==> config.mk <==
export PLATFORM = ihp-sg13g2
export DESIGN_NAME = hazard_ctrl_unit
export DESIGN_NICKNAME = d
export VERILOG_FILES = /design/src/rtl/hazard_ctrl_unit.sv
export SDC_FILE = /design/constraint.sdc
export NUM_CORES = 1
export LEC_CHECK = 0
export ABC_AREA = 1
export BUFFER_PORTS_ARGS = -buffer_cell sg13g2_buf_2
export CAP_MARGIN = 40
export CORE_AREA = 35 35 98 101
export CTS_CLUSTER_DIAMETER = 120
export DETAILED_ROUTE_END_ITERATION = 16
export DIE_AREA = 0 0 133 136
export GPL_TIMING_DRIVEN = 0
export PLACE_DENSITY = 0.62
export SLEW_MARGIN = 10
export SYNTH_ARGS = -nofsm -noshare
export SYNTH_HDL_FRONTEND = slang
export SYNTH_SLANG_ARGS = --single-unit
==> constraint.sdc <==
create_clock -name clk -period 2.1 [get_ports clk]
set_clock_uncertainty 0.05 [all_clocks]
set_input_delay 0.315 -clock clk [delete_from_list [all_inputs] [get_ports clk]]
set_output_delay 0.315 -clock clk [all_outputs]
set_load 0.02 [all_outputs]
==> src/rtl/hazard_ctrl_unit.sv <==
`default_nettype none
// ============================================================================
//  Module   : hazard_ctrl_unit
//  Purpose  : Pipeline hazard controller for the 5-stage MIPS core. Sits in
//             ID and drives the PC / IF/ID write enables, the IF/ID flush,
//             the ID/EX bubble and the back-end freeze. Detects load-use,
//             branch-in-ID operand hazards (EX ALU, EX load, MEM load),
//             taken-branch flushes and data-memory wait states, with a wait
//             timeout that raises a sticky error flag.
//  Revision : 1.0 - initial release
// ----------------------------------------------------------------------------
//  Parameters
//    REG_AW   register-address width (address 0 never a hazard source)
//    MEM_TMO  max consecutive mem-wait cycles before timeout (1..255)
//    TMO_W    width of the wait counter (must hold MEM_TMO)
//  Ports
//    clk, reset                 rising-edge clock, sync active-high reset
//    if_id_rs, if_id_rt         source registers of the instruction in ID
//    id_branch, id_br_taken     ID holds beq/bne, comparator result
//    id_ex_memread/regwrite/dst EX-stage instruction info
//    ex_mem_memread/dst         MEM-stage instruction info
//    mem_req, mem_ready         data-memory handshake in MEM
//    pc_write, if_id_write      front-end write enables
//    if_id_flush                zero IF/ID (taken branch)
//    id_ex_bubble               insert NOP into ID/EX
//    pipe_freeze                hold ID/EX, EX/MEM, MEM/WB
//    mem_timeout                sticky wait-timeout error
//    wait_cnt                   current mem-wait cycle count
//  Optional build macro
//    HAZ_PERF_CNT_EN            adds stall_cycles, flush_cycles and
//                               freeze_cycles saturating 32-bit counters
// ============================================================================
module hazard_ctrl_unit #(
  parameter int REG_AW  = 5,
  parameter int MEM_TMO = 15,
  parameter int TMO_W   = 8
) (
  input  logic              clk,
  input  logic              reset,
  input  logic [REG_AW-1:0] if_id_rs,
  input  logic [REG_AW-1:0] if_id_rt,
  input  logic              id_branch,
  input  logic              id_br_taken,
  input  logic              id_ex_memread,
  input  logic              id_ex_regwrite,
  input  logic [REG_AW-1:0] id_ex_dst,
  input  logic              ex_mem_memread,
  input  logic [REG_AW-1:0] ex_mem_dst,
  input  logic              mem_req,
  input  logic              mem_ready,
  output logic              pc_write,
  output logic              if_id_write,
  output logic              if_id_flush,
  output logic              id_ex_bubble,
  output logic              pipe_freeze,
  output logic              mem_timeout,
  output logic [TMO_W-1:0]  wait_cnt
`ifdef HAZ_PERF_CNT_EN
  ,
  output logic [31:0]       stall_cycles,
  output logic [31:0]       flush_cycles,
  output logic [31:0]       freeze_cycles
`endif
);

  localparam logic [TMO_W-1:0] TMO_LIMIT = TMO_W'(MEM_TMO);
  localparam logic [TMO_W-1:0] CNT_ONE   = TMO_W'(1);

  typedef enum logic [0:0] {
    ST_RUN  = 1'b0,
    ST_WAIT = 1'b1
  } state_t;

  state_t            state;
  state_t            state_nxt;
  logic [TMO_W-1:0]  cnt_nxt;
  logic              timeout_nxt;

  // --------------------------------------------------------------------------
  // Hazard detection
  // --------------------------------------------------------------------------
  function automatic logic reg_match(input logic [REG_AW-1:0] d,
                                     input logic [REG_AW-1:0] a,
                                     input logic [REG_AW-1:0] b);
    return (d != '0) && ((d == a) || (d == b));
  endfunction

  logic haz_lu;
  logic haz_bex;
  logic haz_bmm;
  logic haz_stall;
  logic mem_wait;
  logic br_flush;

  assign haz_lu    = id_ex_memread & reg_match(id_ex_dst, if_id_rs, if_id_rt);
  // A load feeding a branch shows up here first (EX), then as haz_bmm (MEM),
  // giving the required two stall cycles without extra state.
  assign haz_bex   = id_branch & id_ex_regwrite &
                     reg_match(id_ex_dst, if_id_rs, if_id_rt);
  assign haz_bmm   = id_branch & ex_mem_memread &
                     reg_match(ex_mem_dst, if_id_rs, if_id_rt);
  assign haz_stall = haz_lu | haz_bex | haz_bmm;
  // Once the timeout flag is set the wait is ignored so the pipe can drain.
  assign mem_wait  = mem_req & ~mem_ready & ~mem_timeout;
  assign br_flush  = id_branch & id_br_taken;

  // --------------------------------------------------------------------------
  // Output decode: reset > mem wait > stall > taken-branch flush > run
  // --------------------------------------------------------------------------
  logic out_stall;
  logic out_flush;
  logic out_freeze;

  always_comb begin
    pc_write     = 1'b1;
    if_id_write  = 1'b1;
    if_id_flush  = 1'b0;
    id_ex_bubble = 1'b0;
    pipe_freeze  = 1'b0;
    out_stall    = 1'b0;
    out_flush    = 1'b0;
    out_freeze   = 1'b0;
    if (reset) begin
      pc_write     = 1'b0;
      if_id_write  = 1'b0;
      id_ex_bubble = 1'b1;
    end else if (mem_wait) begin
      // Freeze wins over a coincident stall; the stall is re-evaluated once
      // the memory releases the pipe.
      pc_write     = 1'b0;
      if_id_write  = 1'b0;
      pipe_freeze  = 1'b1;
      out_freeze   = 1'b1;
    end else if (haz_stall) begin
      pc_write     = 1'b0;
      if_id_write  = 1'b0;
      id_ex_bubble = 1'b1;
      out_stall    = 1'b1;
    end else if (br_flush) begin
      // IF/ID stays write-enabled; the flush overrides the loaded value.
      if_id_flush  = 1'b1;
      out_flush    = 1'b1;
    end
  end

  // --------------------------------------------------------------------------
  // Memory-wait FSM
  // --------------------------------------------------------------------------
  always_comb begin
    state_nxt   = state;
    cnt_nxt     = wait_cnt;
    timeout_nxt = mem_timeout;
    case (state)
      ST_RUN: begin
        if (mem_wait) begin
          state_nxt = ST_WAIT;
          cnt_nxt   = CNT_ONE;
        end
      end
      ST_WAIT: begin
        if (mem_ready || !mem_req) begin
          // Access completed, or the requester withdrew: leave the wait.
          state_nxt = ST_RUN;
          cnt_nxt   = '0;
        end else if (wait_cnt >= TMO_LIMIT) begin
          state_nxt   = ST_RUN;
          cnt_nxt     = '0;
          timeout_nxt = 1'b1;
        end else begin
          cnt_nxt = wait_cnt + CNT_ONE;
        end
      end
      default: begin
        state_nxt = ST_RUN;
        cnt_nxt   = '0;
      end
    endcase
  end

  always_ff @(posedge clk) begin
    if (reset) begin
      state       <= ST_RUN;
      wait_cnt    <= '0;
      mem_timeout <= 1'b0;
    end else begin
      state       <= state_nxt;
      wait_cnt    <= cnt_nxt;
      mem_timeout <= timeout_nxt;
    end
  end

`ifdef HAZ_PERF_CNT_EN
  // --------------------------------------------------------------------------
  // Saturating outcome counters
  // --------------------------------------------------------------------------
  always_ff @(posedge clk) begin
    if (reset) begin
      stall_cycles  <= '0;
      flush_cycles  <= '0;
      freeze_cycles <= '0;
    end else begin
      if (out_stall && (stall_cycles != '1))
        stall_cycles <= stall_cycles + 32'd1;
      if (out_flush && (flush_cycles != '1))
        flush_cycles <= flush_cycles + 32'd1;
      if (out_freeze && (freeze_cycles != '1))
        freeze_cycles <= freeze_cycles + 32'd1;
    end
  end
`else
  // Outcome classes only feed the optional counters.
  logic unused_outcomes;
  assign unused_outcomes = out_stall ^ out_flush ^ out_freeze;
`endif

endmodule
`default_nettype wire

Yosys cells after proc, flatten, opt, wreduce, memory -nomap -nowiden:

Cells that the tools add are included.

* add/sub/neg operators: 1
* multiplexer cells: 19
* order comparisons: 1
* reductions and logical operators: 9
* equal/unequal tests: 5
* bitwise operators: 14

Operators by type and width (count)
* 8-bit 2-to-1 mux: 3
* 5-bit equality test: 4
* 8-bit one-hot mux with 2 select lines: 1
* 1-bit 2-to-1 mux: 14
* 5-bit nonzero test: 2
* 8-bit by 1-bit adder with 8-bit output (second input constant): 1
* 1-bit bitwise AND: 8
* 8-bit by 4-bit greater-or-equal comparator with 1-bit output (second input constant): 1
* 1-bit inverter: 4
* 1-bit logical OR: 3
* 3-bit AND reduction: 1
* 1-bit logical AND: 2
* 2-bit inequality test (second input constant): 1
* 1-bit bitwise OR: 2
* 1-bit one-hot mux with 2 select lines: 1
* 1-bit logical NOT: 1

* logic and storage cells: 52
* output and inout port bits: 14
* register bits: 10
* input port bits: 29

Depth between registers and ports, before layout:

Gate-level depths: netlist of the first run.

* word-level depth: 9
* mapped depth: 10
* mapped depth without buffers: 9

Worst setup path before layout of the first run:

Ideal clock, no wire load.

* path type: input-to-output
* from: in id_ex_dst[4]
* to: out pc_write
* path buffers: 1
* stages on the path: 7
* data required time: 1.735 ns
* arrival: 0.989 ns
* slack: 0.746 ns
* cell sequence: or2_1 > nor4_2 > nor2_1 > a21oi_2 > nand3_1 > inv_1 > buf_1

* longest elaborated chain between the ends: 9
* elaborated cells between the ends (all ways): 12
* classes of those cells: eq/ne: 2; mux: 3; bitwise: 4; reduce/logical: 3

RTL lines
* start, declared: line 46 `input logic [REG_AW-1:0] id_ex_dst,`
* 5-bit equality test: line 85 `return (d != '0) && ((d == a) || (d == b));`
* 1-bit logical OR: line 85
* 1-bit logical AND *: line 85
* 1-bit bitwise AND (on tied branches): line 95, 98
* 1-bit bitwise OR * (2 in a row): line 102 `assign haz_stall = haz_lu | haz_bex | haz_bmm;`
* 1-bit 2-to-1 mux * (3 in a row)
* end, declared: line 51 `output logic pc_write,`

Every way passes the cells marked *; elsewhere a longest branch is shown, timed or not.

Final worst setup path of the first run:

* from: in ex_mem_dst[3]
* to: out pc_write

* longest elaborated chain between the ends: 8
* elaborated cells between the ends (all ways): 10
* classes of those cells: eq/ne: 2; mux: 3; bitwise: 2; reduce/logical: 3

RTL lines
* start, declared: line 48 `input logic [REG_AW-1:0] ex_mem_dst,`
* 5-bit equality test: line 85
* 1-bit logical OR: line 85
* 1-bit logical AND *: line 85
* 1-bit bitwise AND *: line 100 `assign haz_bmm = id_branch & ex_mem_memread &`
* 1-bit bitwise OR *: line 102
* 1-bit 2-to-1 mux *: line 134 `end else if (haz_stall) begin`
* 1-bit 2-to-1 mux *: line 127 `end else if (mem_wait) begin`
* 1-bit 2-to-1 mux *: line 123 `if (reset) begin`

Marked as above.

==> results of run 1 <==
## cells in the final DEF, fill, tap and decap left out, drive strengths merged
master,synthesis,routed
a21oi,7,7
a221oi,1,1
and2,1,1
buf,5,46
dfrbpq,6,6
inv,10,10
nand2,18,18
nand2b,3,3
nand3,2,2
nand4,1,1
nor2,11,11
nor2b,2,2
nor3,3,3
nor4,2,2
o21ai,3,3
or2,1,1
tiehi,1,6
tielo,1,4
xnor2,11,11
xor2,8,8
## critical path: stages
cell and delay (ns):
buf_2 0.07, nor4_1 0.20, a21oi_1 0.10, nand2_1 0.07, nand3_1 0.13, inv_1 0.07
buf_1 0.07, buf_2 0.10
## state kept, by name (all words and copies together), names as in the netlist
register     count
wait_cnt         4
mem_timeout      1
state            1
## power by group through the flow
stage	registers (mW)	logic (mW)	clock network, mW
2_1_floorplan	0.163	0.0462	0
3_5_place_dp	0.162	0.0867	0
3_3_place_gp	0.162	0.0854	0
4_1_cts	0.160	0.0869	0.0562
5_1_grt	0.161	0.0952	0.0603
6_report	0.161	0.0871	0.0530
## worst paths after layout
path	start	endpoint	slack (ns)	depth (start not counted)
hold reg to reg	wait_cnt[3]$_SDFFE_PP0P_	wait_cnt[3]$_SDFFE_PP0P_	0.26	2
hold / removal	wait_cnt[3]$_SDFFE_PP0P_	wait_cnt[3]$_SDFFE_PP0P_	0.26	2
setup reg to reg	state$_SDFF_PP0_	wait_cnt[0]$_SDFFE_PP0P_	1.25	4
setup / recovery	ex_mem_dst[3]	pc_write	0.61	8
## layout make-up
class                      count  area [µm²]  share of cell area, %
multi-input combinational     74         773                   48.2
timing repair buffer          38         345                   21.5
sequential                     6         294                   18.3
tie                           10        72.6                   4.53
inverter                      10        54.4                   3.40
buffer                         5        36.3                   2.26
clock buffer                   3        27.2                   1.70
## metrics by stage
stage | cells | power (mW)
finish | 146 | 0.301
global route | 146 | 0.316
CTS | 146 | 0.304
detailed placement | 143 | 0.249
global placement | 143 | 0.248
floorplan | 105 | 0.210
## cell usage after synthesis (2+ instances only)
library cell  count  area share (%)
o21ai_1           3             2.3
nor3_1            3             2.3
a21oi_1           6             4.6
inv_1            10             4.6
nand2_1          18              11
nand2b_1          2             1.5
nor2_2            3             2.8
dfrbpq_1          6              25
xnor2_1          11              14
buf_1             5             3.1
nand3_1           2             1.5
xor2_1            8             9.9
nor2_1            8             5.0
nor2b_2           2             2.2
## metal layers
metal	routed length, µm	share of wire [%]	GRT usage [%]
Metal3	1810	51	4.94
Metal4	41	1.2	0.0761
Metal2	1720	48	5.65
Metal5	0	0	0
## kinds of logic after synthesis
logic type	count (synthesis)
other	2
xor gates and xnor gates	19
DFF	6
buffers and inverters	15
and+or+nand+nor	44
AOI/OAI and AO/OA	11
==> summary.md, run 1 <==
The clock period minus worst slack was 1.49 ns; the power per standard cell area was 188 nW/µm². The largest fanout on the critical path was 3; the count of unique library cells instantiated by Yosys was 24. 43 I/O pins were placed.

After synthesis, the share of cell area in mux cells is 0%. The core occupancy in the finished layout was 42.1%. By area, the combinational part of the netlist is dominated by simple AND/OR/NAND/NOR gates. Post-synthesis cell count: 97.

The run finished with clean final reports. The total setup buffers inserted after CTS was 0; the headroom to the max-slew limit was 92.7%. The clock network accounts for 17.6% of the total power. Across the run, the number of max-cap violations was 0. The initialized floorplan defines 16 standard-cell rows.

Derived from the worst setup path, the maximum achievable clock frequency is 0.670 GHz. The number of global-route vias before repair was 703; the number of nets with antenna violations after routing was 0. The effective utilization at floorplan is 30.8%. The synthesized netlist devotes 23.5% of its cell area to XOR and XNOR gates. The kind of start point of the critical path is an input port. At the placement stage, the worst setup path has a slack of 0.602 ns. The total of warnings raised by yosys was 1. The die extent in x is 133 µm, and the switching fraction of total power is 24.1%. The first detailed-routing pass took 4 iterations. Clock latency at the later pin of the worst-skew pair: 0.14 ns. Across the VDD grid, the largest voltage drop is 811 µV. The total clock buffers created by CTS came out at 3. The congestion estimate from routability-driven global placement came to 0.553. The number of filler cells placed in the layout was 256; the post-route cell area was 1600 µm².

The run gives 72.5 µW as the switching power summed over all nets. Post-route worst setup slack: 0.607 ns. The logs give 1.13 ns for the signal arrival time at the worst endpoint and 0.259 ns for the post-route worst hold slack. Summing the areas of all compound-gate instances in the mapped netlist gives 9.44% of the synthesized area. After layout, the worst path uses 71.1% of the clock period. For this design, the CTS-stage hold fixing added 0 buffers.

The area growth from synthesis to layout is 36.7%. Setup repair after global routing left no endpoint under its margin. In this run the standard cell core region covers 3800 µm². The tightest min-delay check is of the reg -> reg type. After global routing the overflow that remains totals 0. For this run, the post-layout net count is 177. Per report_power, the combinational group accounts for 29.0% of the total.

The number of inserted diodes is 0, and the total DRC errors in the routed layout is 0. From bottom edge to top edge, the die measures 136 µm. The die covers 18,100 µm². The total number of vias was 680. The part of the Yosys area used for sequential elements came out at 25.1%. The average instance in the mapped netlist occupies 12.1 µm². The logs give 0 for the number of max-fanout violations in the final report and 1570 µm² for the instance area after placement.

Setup violations remaining at the end of the flow were counted as 0. The clock-pin slew reported for the worst setup and hold paths after clock tree synthesis was 0.04 ns. The buffer depth of the longest clock path is 2. For this floorplan the total number of well-tap instances is 0. The CTS H-tree depth was 1.

The ratio of routed vias to standard cells works out to 4.66. In this run, the number of DRC markers left after iteration 0 of detailed routing was 14. The first global-routing pass estimated 4.99 mm of wire. Buffers placed on the I/O ports in this run total 38.

Average routed wire per standard cell: 24.4 µm. The number of register bits inferred by synthesis was 6. Dominant register cell in the synthesized netlist: dfrbpq_1.

The number of gates resized after cts is 0. Entering global routing, the biggest net connects 7 pins. Number of failing hold endpoints at the final stage: 0.

Overall global routing resource usage: 2.65%. Detailed placement ended at an HPWL of 3.30 mm. The tools report the buffer cell driving the clock tree root as buf_2.

The sequential cell fraction of total power is 53.4%. The critical path data required time was 1.74 ns. STA classifies the critical path endpoint as an output port.

Of the total synthesized cell area, the portion taken by AND, OR, NAND and NOR gates is 33.0%. The critical path in this run is classified as in -> out. TritonCTS built the clock tree. In the final layout, the share of cells above drive strength 1 is 33.6%. Summed over all layers, the routed wires come to 3.56 mm. The transition at the pin with the smallest max-transition slack was 0.182 ns; the setup TNS was 0 ns. The internal power is 228 µW, and the final count of pins violating max slew is 0. CTS saw 6 sinks. The initial antenna violation count is 0.

The logs give 142 nW for the leakage power and 1170 µm² for the synthesized area.
Note: power is estimated with default switching activity, not from simulation.
==> inputs of run 2 (changes only) <==
Settings changed: ABC_AREA 1 to 0, PLACE_DENSITY 0.62 to 0.61.
Clock period 2.1 ns to 1.5 ns, I/O delays scaled along.
==> run 2 against run 1 <==
Area after synthesis is 4.8% lower. Clock power increased by 41%. Worst setup slack lost 0.53 ns. Via count shrank 0.15%. Sequential cell count unchanged. Global-route usage increased by 0.23 points. Wire length grew 9.9%. Clock-buffer cell count unchanged. Sequential power increased by 38%. Critical path depth up 1. Critical endpoint unchanged.
==> summary.md, run 2 <==
Leaving out fill and tap cells, the most frequent cells in the layout are buf_2 (41), xor2_1 (18), nor2_1 (8). The count of unique library cells instantiated by Yosys is 22 (-8.3%). TritonCTS built the clock tree. For this run, the top clock speed supported by timing is 0.704 GHz. The count of endpoints failing setup in the final report is 0 (unchanged). The run gives 43 (unchanged) as the I/O pin count. The die extent in x works out to 133 µm (unchanged). The tools report the count of hold buffers inserted by post-cts repair as 0 (unchanged). The clock-pin slew reported for the worst setup and hold paths after clock tree synthesis came out at 0.04 ns (about the same). The tools report the buffer cell driving the clock tree root as buf_2. The tools report the final layout net count as 165 (-6.8%). The tools report the kind of start point of the critical path as an input port.

The commonest cells after synthesis are xor2_1 (18), nor2_1 (8), buf_1 (6), dfrbpq_1 (6), nor3_1 (6). The tools report the row count as 16 (unchanged). The final clock period utilization by the worst path was 94.7%.

The part of the Yosys area used for sequential elements was 26.3% (+1.3 points). Register with the highest flop count: wait_cnt. The leakage power is 145 nW (+2.0%), and the maximum number of pins on one net before global-route repair is 9 (+2). Headroom to the max-slew limit: 92.9% (+0.15 points). The setup TNS was 0 ns (unchanged).

The number of register bits inferred by synthesis is 6 (unchanged), and the area of the core is 3800 µm² (unchanged). The post-route worst setup slack is 0.0790 ns (-0.528 ns), and the initial detailed-routing violation count is 10 (-4). The worst ir drop on vdd is 1660 µV (+110%), and the overall routed net length is 3.92 mm (+9.9%). The worst setup path is of the in -> out kind. The number of inserted diodes was 0 (unchanged). The flow ran to the end, and the final reports show no timing, DRC or antenna violations. After synthesis, the cell types taking the most area are dfrbpq_1 (26%), xor2_1 (23%), xnor2_1 (6.5%).

The logs give 0.493 (-11%) for the final weighted congestion in routability-driven placement and 84 (-13%) for the post-synthesis cell count. The placement-stage worst setup slack was 0.00363 ns (-0.598 ns); the total of warnings raised by yosys was 1 (unchanged). Traced cell by cell, the critical path runs through buf_2 -> xor2_1 -> nor3_1 -> nand3_1 -> a221oi_1 -> buf_2 -> nor4_2 -> buf_1 -> buf_2.

The largest registers in the layout are wait_cnt (4), mem_timeout (1), state (1). The dominant register cell in the synthesized netlist was dfrbpq_1. The logs give 0 (unchanged) for the total DRC errors in the routed layout and 2.88% (+0.23 points) for the overall global routing resource usage. The tools report the number of nets with antenna violations after routing as 0 (unchanged).

The overflow left after global routing was 0 (unchanged); the critical path data required time was 1.22 ns (-0.52 ns). The complex-gate fraction of the synthesized area is 10.4% (+0.95 points). The signal arrival time at the worst endpoint is 1.15 ns (+0.02 ns), and the flip-flop count of the largest register after layout is 4 (unchanged).

The tools report the overall die area as 18,100 µm² (unchanged). The total number of vias was 679 (-0.15%); the average routed wire per standard cell was 29.2 µm (+20%). The sum of buffers and inverters on the critical path is 4 (unchanged), and the average size of a mapped cell is 13.3 µm² (+9.9%). The final instance count without filler cells is 134 (-8.2%). The largest fanout on the critical path is 3 (unchanged). The largest total area in the synthesized netlist belongs to dfrbpq_1.

The run gives 0 (unchanged) as the number of max-fanout violations in the final report. The cell family contributing the most delay on the critical path is buffers and inverters. The proportion of layout cells with a drive suffix above 1 is 31.3% (-2.2 points). The total clock buffers created by CTS was 3 (unchanged). For the number of violations of the max-capacitance limit, the log shows 0 (unchanged). Number of global-route vias before repair: 692 (-1.6%). The ratio of routed vias to standard cells works out to 5.07 (+8.8%). Setup repair after global routing left no endpoint under its margin.

For the initial antenna violation count, the log shows 0 (unchanged). By area, the combinational part of the netlist is dominated by XOR/XNOR gates. The transition at the pin with the smallest max-transition slack was 0.178 ns (-0.00372 ns).

The placed instance count was 130 (-9.1%). The clock period minus worst slack is 1.42 ns. The tightest min-delay check is of the in -> reg type.

The power per standard cell area works out to 263 nW/µm² (+40%). The share of synthesized cell area in and, or, nand and nor gates is 24.6% (-8.4 points). For the effective utilization at floorplan, the log shows 29.3% (-1.5 points).

The share of the synthesized netlist area taken by xor and xnor gates works out to 29.9% (+6.4 points). Among all cell types in the netlist, the one instantiated most often is xor2_1. Synthesized area: 1120 µm² (-4.8%). The final count of pins violating max slew was 0 (unchanged).

The area share of the largest cell type after synthesis is 26.3% (+1.3 points), and the CTS H-tree depth is 1 (unchanged). For the number of iterations in the first detailed-routing pass, the log shows 2 (-2). The library cell used most frequently in the layout, excluding fill and tap cells, is buf_2. Global-route wire length before repair: 5.42 mm (+8.7%). The buffer depth of the longest clock path is 2 (unchanged).

The clock latency at the later pin of the worst-skew pair came out at 0.15 ns (about the same). Largest incremental delay on the critical path: 0.16 ns (-0.04 ns). The detailed placer's ending HPWL is 3.55 mm (+7.5%).

The largest individual stage delay along the critical path comes from the cell a221oi_1. The height of the die came out at 136 µm (unchanged). The library cell appearing most often on the critical path was buf_2. Endpoint class of the critical path: an output port. The run gives 0 (unchanged) as the number of well-tap cells placed. The multiplexer share of the synthesized area is 1.63% (+1.6 points), and the area growth from synthesis to layout is 40.2%.

The sink count of the clock tree was 6 (unchanged). The run gives 0 (unchanged) as the number of failing hold endpoints at the final stage. The count of input and output buffers works out to 37 (-2.6%).
## run 2: cell count changes after synthesis, moves of 3 or more
cell	before	now
a22oi_1	0	4
nor3_1	3	6
xor2_1	8	18
xnor2_1	11	5
nand2_1	18	4
nor2_2	3	0
inv_1	10	4
a21oi_1	6	3
## run 2: report_power, final
| group | internal (mW) | total [mW] | switching, mW |
|---|---|---|---|
| Sequential | 0.219 | 0.222 | 0.00251 |
| Combinational | 0.0556 | 0.114 | 0.0585 |
| Clock | 0.0392 | 0.0749 | 0.0355 |
## run 2: path summary, 6_finish.rpt
kind                            startpoint                        to  slack [ns]  cells after the start
setup / recovery             ex_mem_dst[1]                  pc_write        0.08                      9
setup reg to reg  wait_cnt[0]$_SDFFE_PP0P_  wait_cnt[3]$_SDFFE_PP0P_        0.65                      4
hold reg to reg   wait_cnt[3]$_SDFFE_PP0P_  mem_timeout$_SDFFE_PP0P_        0.31                      2
hold / removal                       reset  wait_cnt[0]$_SDFFE_PP0P_        0.18                      2
## run 2: kinds of logic after synthesis
family | count (synthesis)
and+or+nand+nor | 31
xor gates and xnor gates | 23
AOI/OAI and AO/OA | 11
buffers and inverters | 10
DFF | 6
other | 2
muxes | 1
## run 2: cell type report
type | instances | area [µm²]
Inverter | 4 | 21.8
Timing Repair Buffer | 39 | 352
Buffer | 6 | 43.5
Fill cell | 256 | 2240
Clock buffer | 3 | 27.2
Multi-Input combinational cell | 66 | 753
Tie cell | 10 | 72.6
Sequential cell | 6 | 294
## run 2: metal layers
layer   track usage (%)  part of all wire [%]  routed length, µm
Metal4                0                  0.33                 13
Metal3             3.75                    35               1380
Metal2             8.32                    64               2520
Metal5                0                     0                  0
## run 2: stage by stage
stage	utilization [%]	hold WS (ns)	power, mW	area, µm²
2_1_floorplan	-	0.301	0.284	1170
3_3_place_gp	39.7	0.285	0.331	1510
3_5_place_dp	39.9	0.302	0.336	1520
4_1_cts	40.6	0.182	0.411	1540
5_1_grt	41.1	0.182	0.432	1560
6_report	41.1	0.177	0.411	1560
## run 2: timing repair
item,CTS,global route
setup buffers,0,1
setup endpoints to repair,1,4
pin swaps,1,1
resized for setup,0,1
## run 2: worst register-to-register path, delay by kind of cell (launching register included)
kind            cells  stage delay (ns)
flops               1             0.24
simple gates        2             0.23
xor+xnor            1             0.11
compound gates      1             0.09
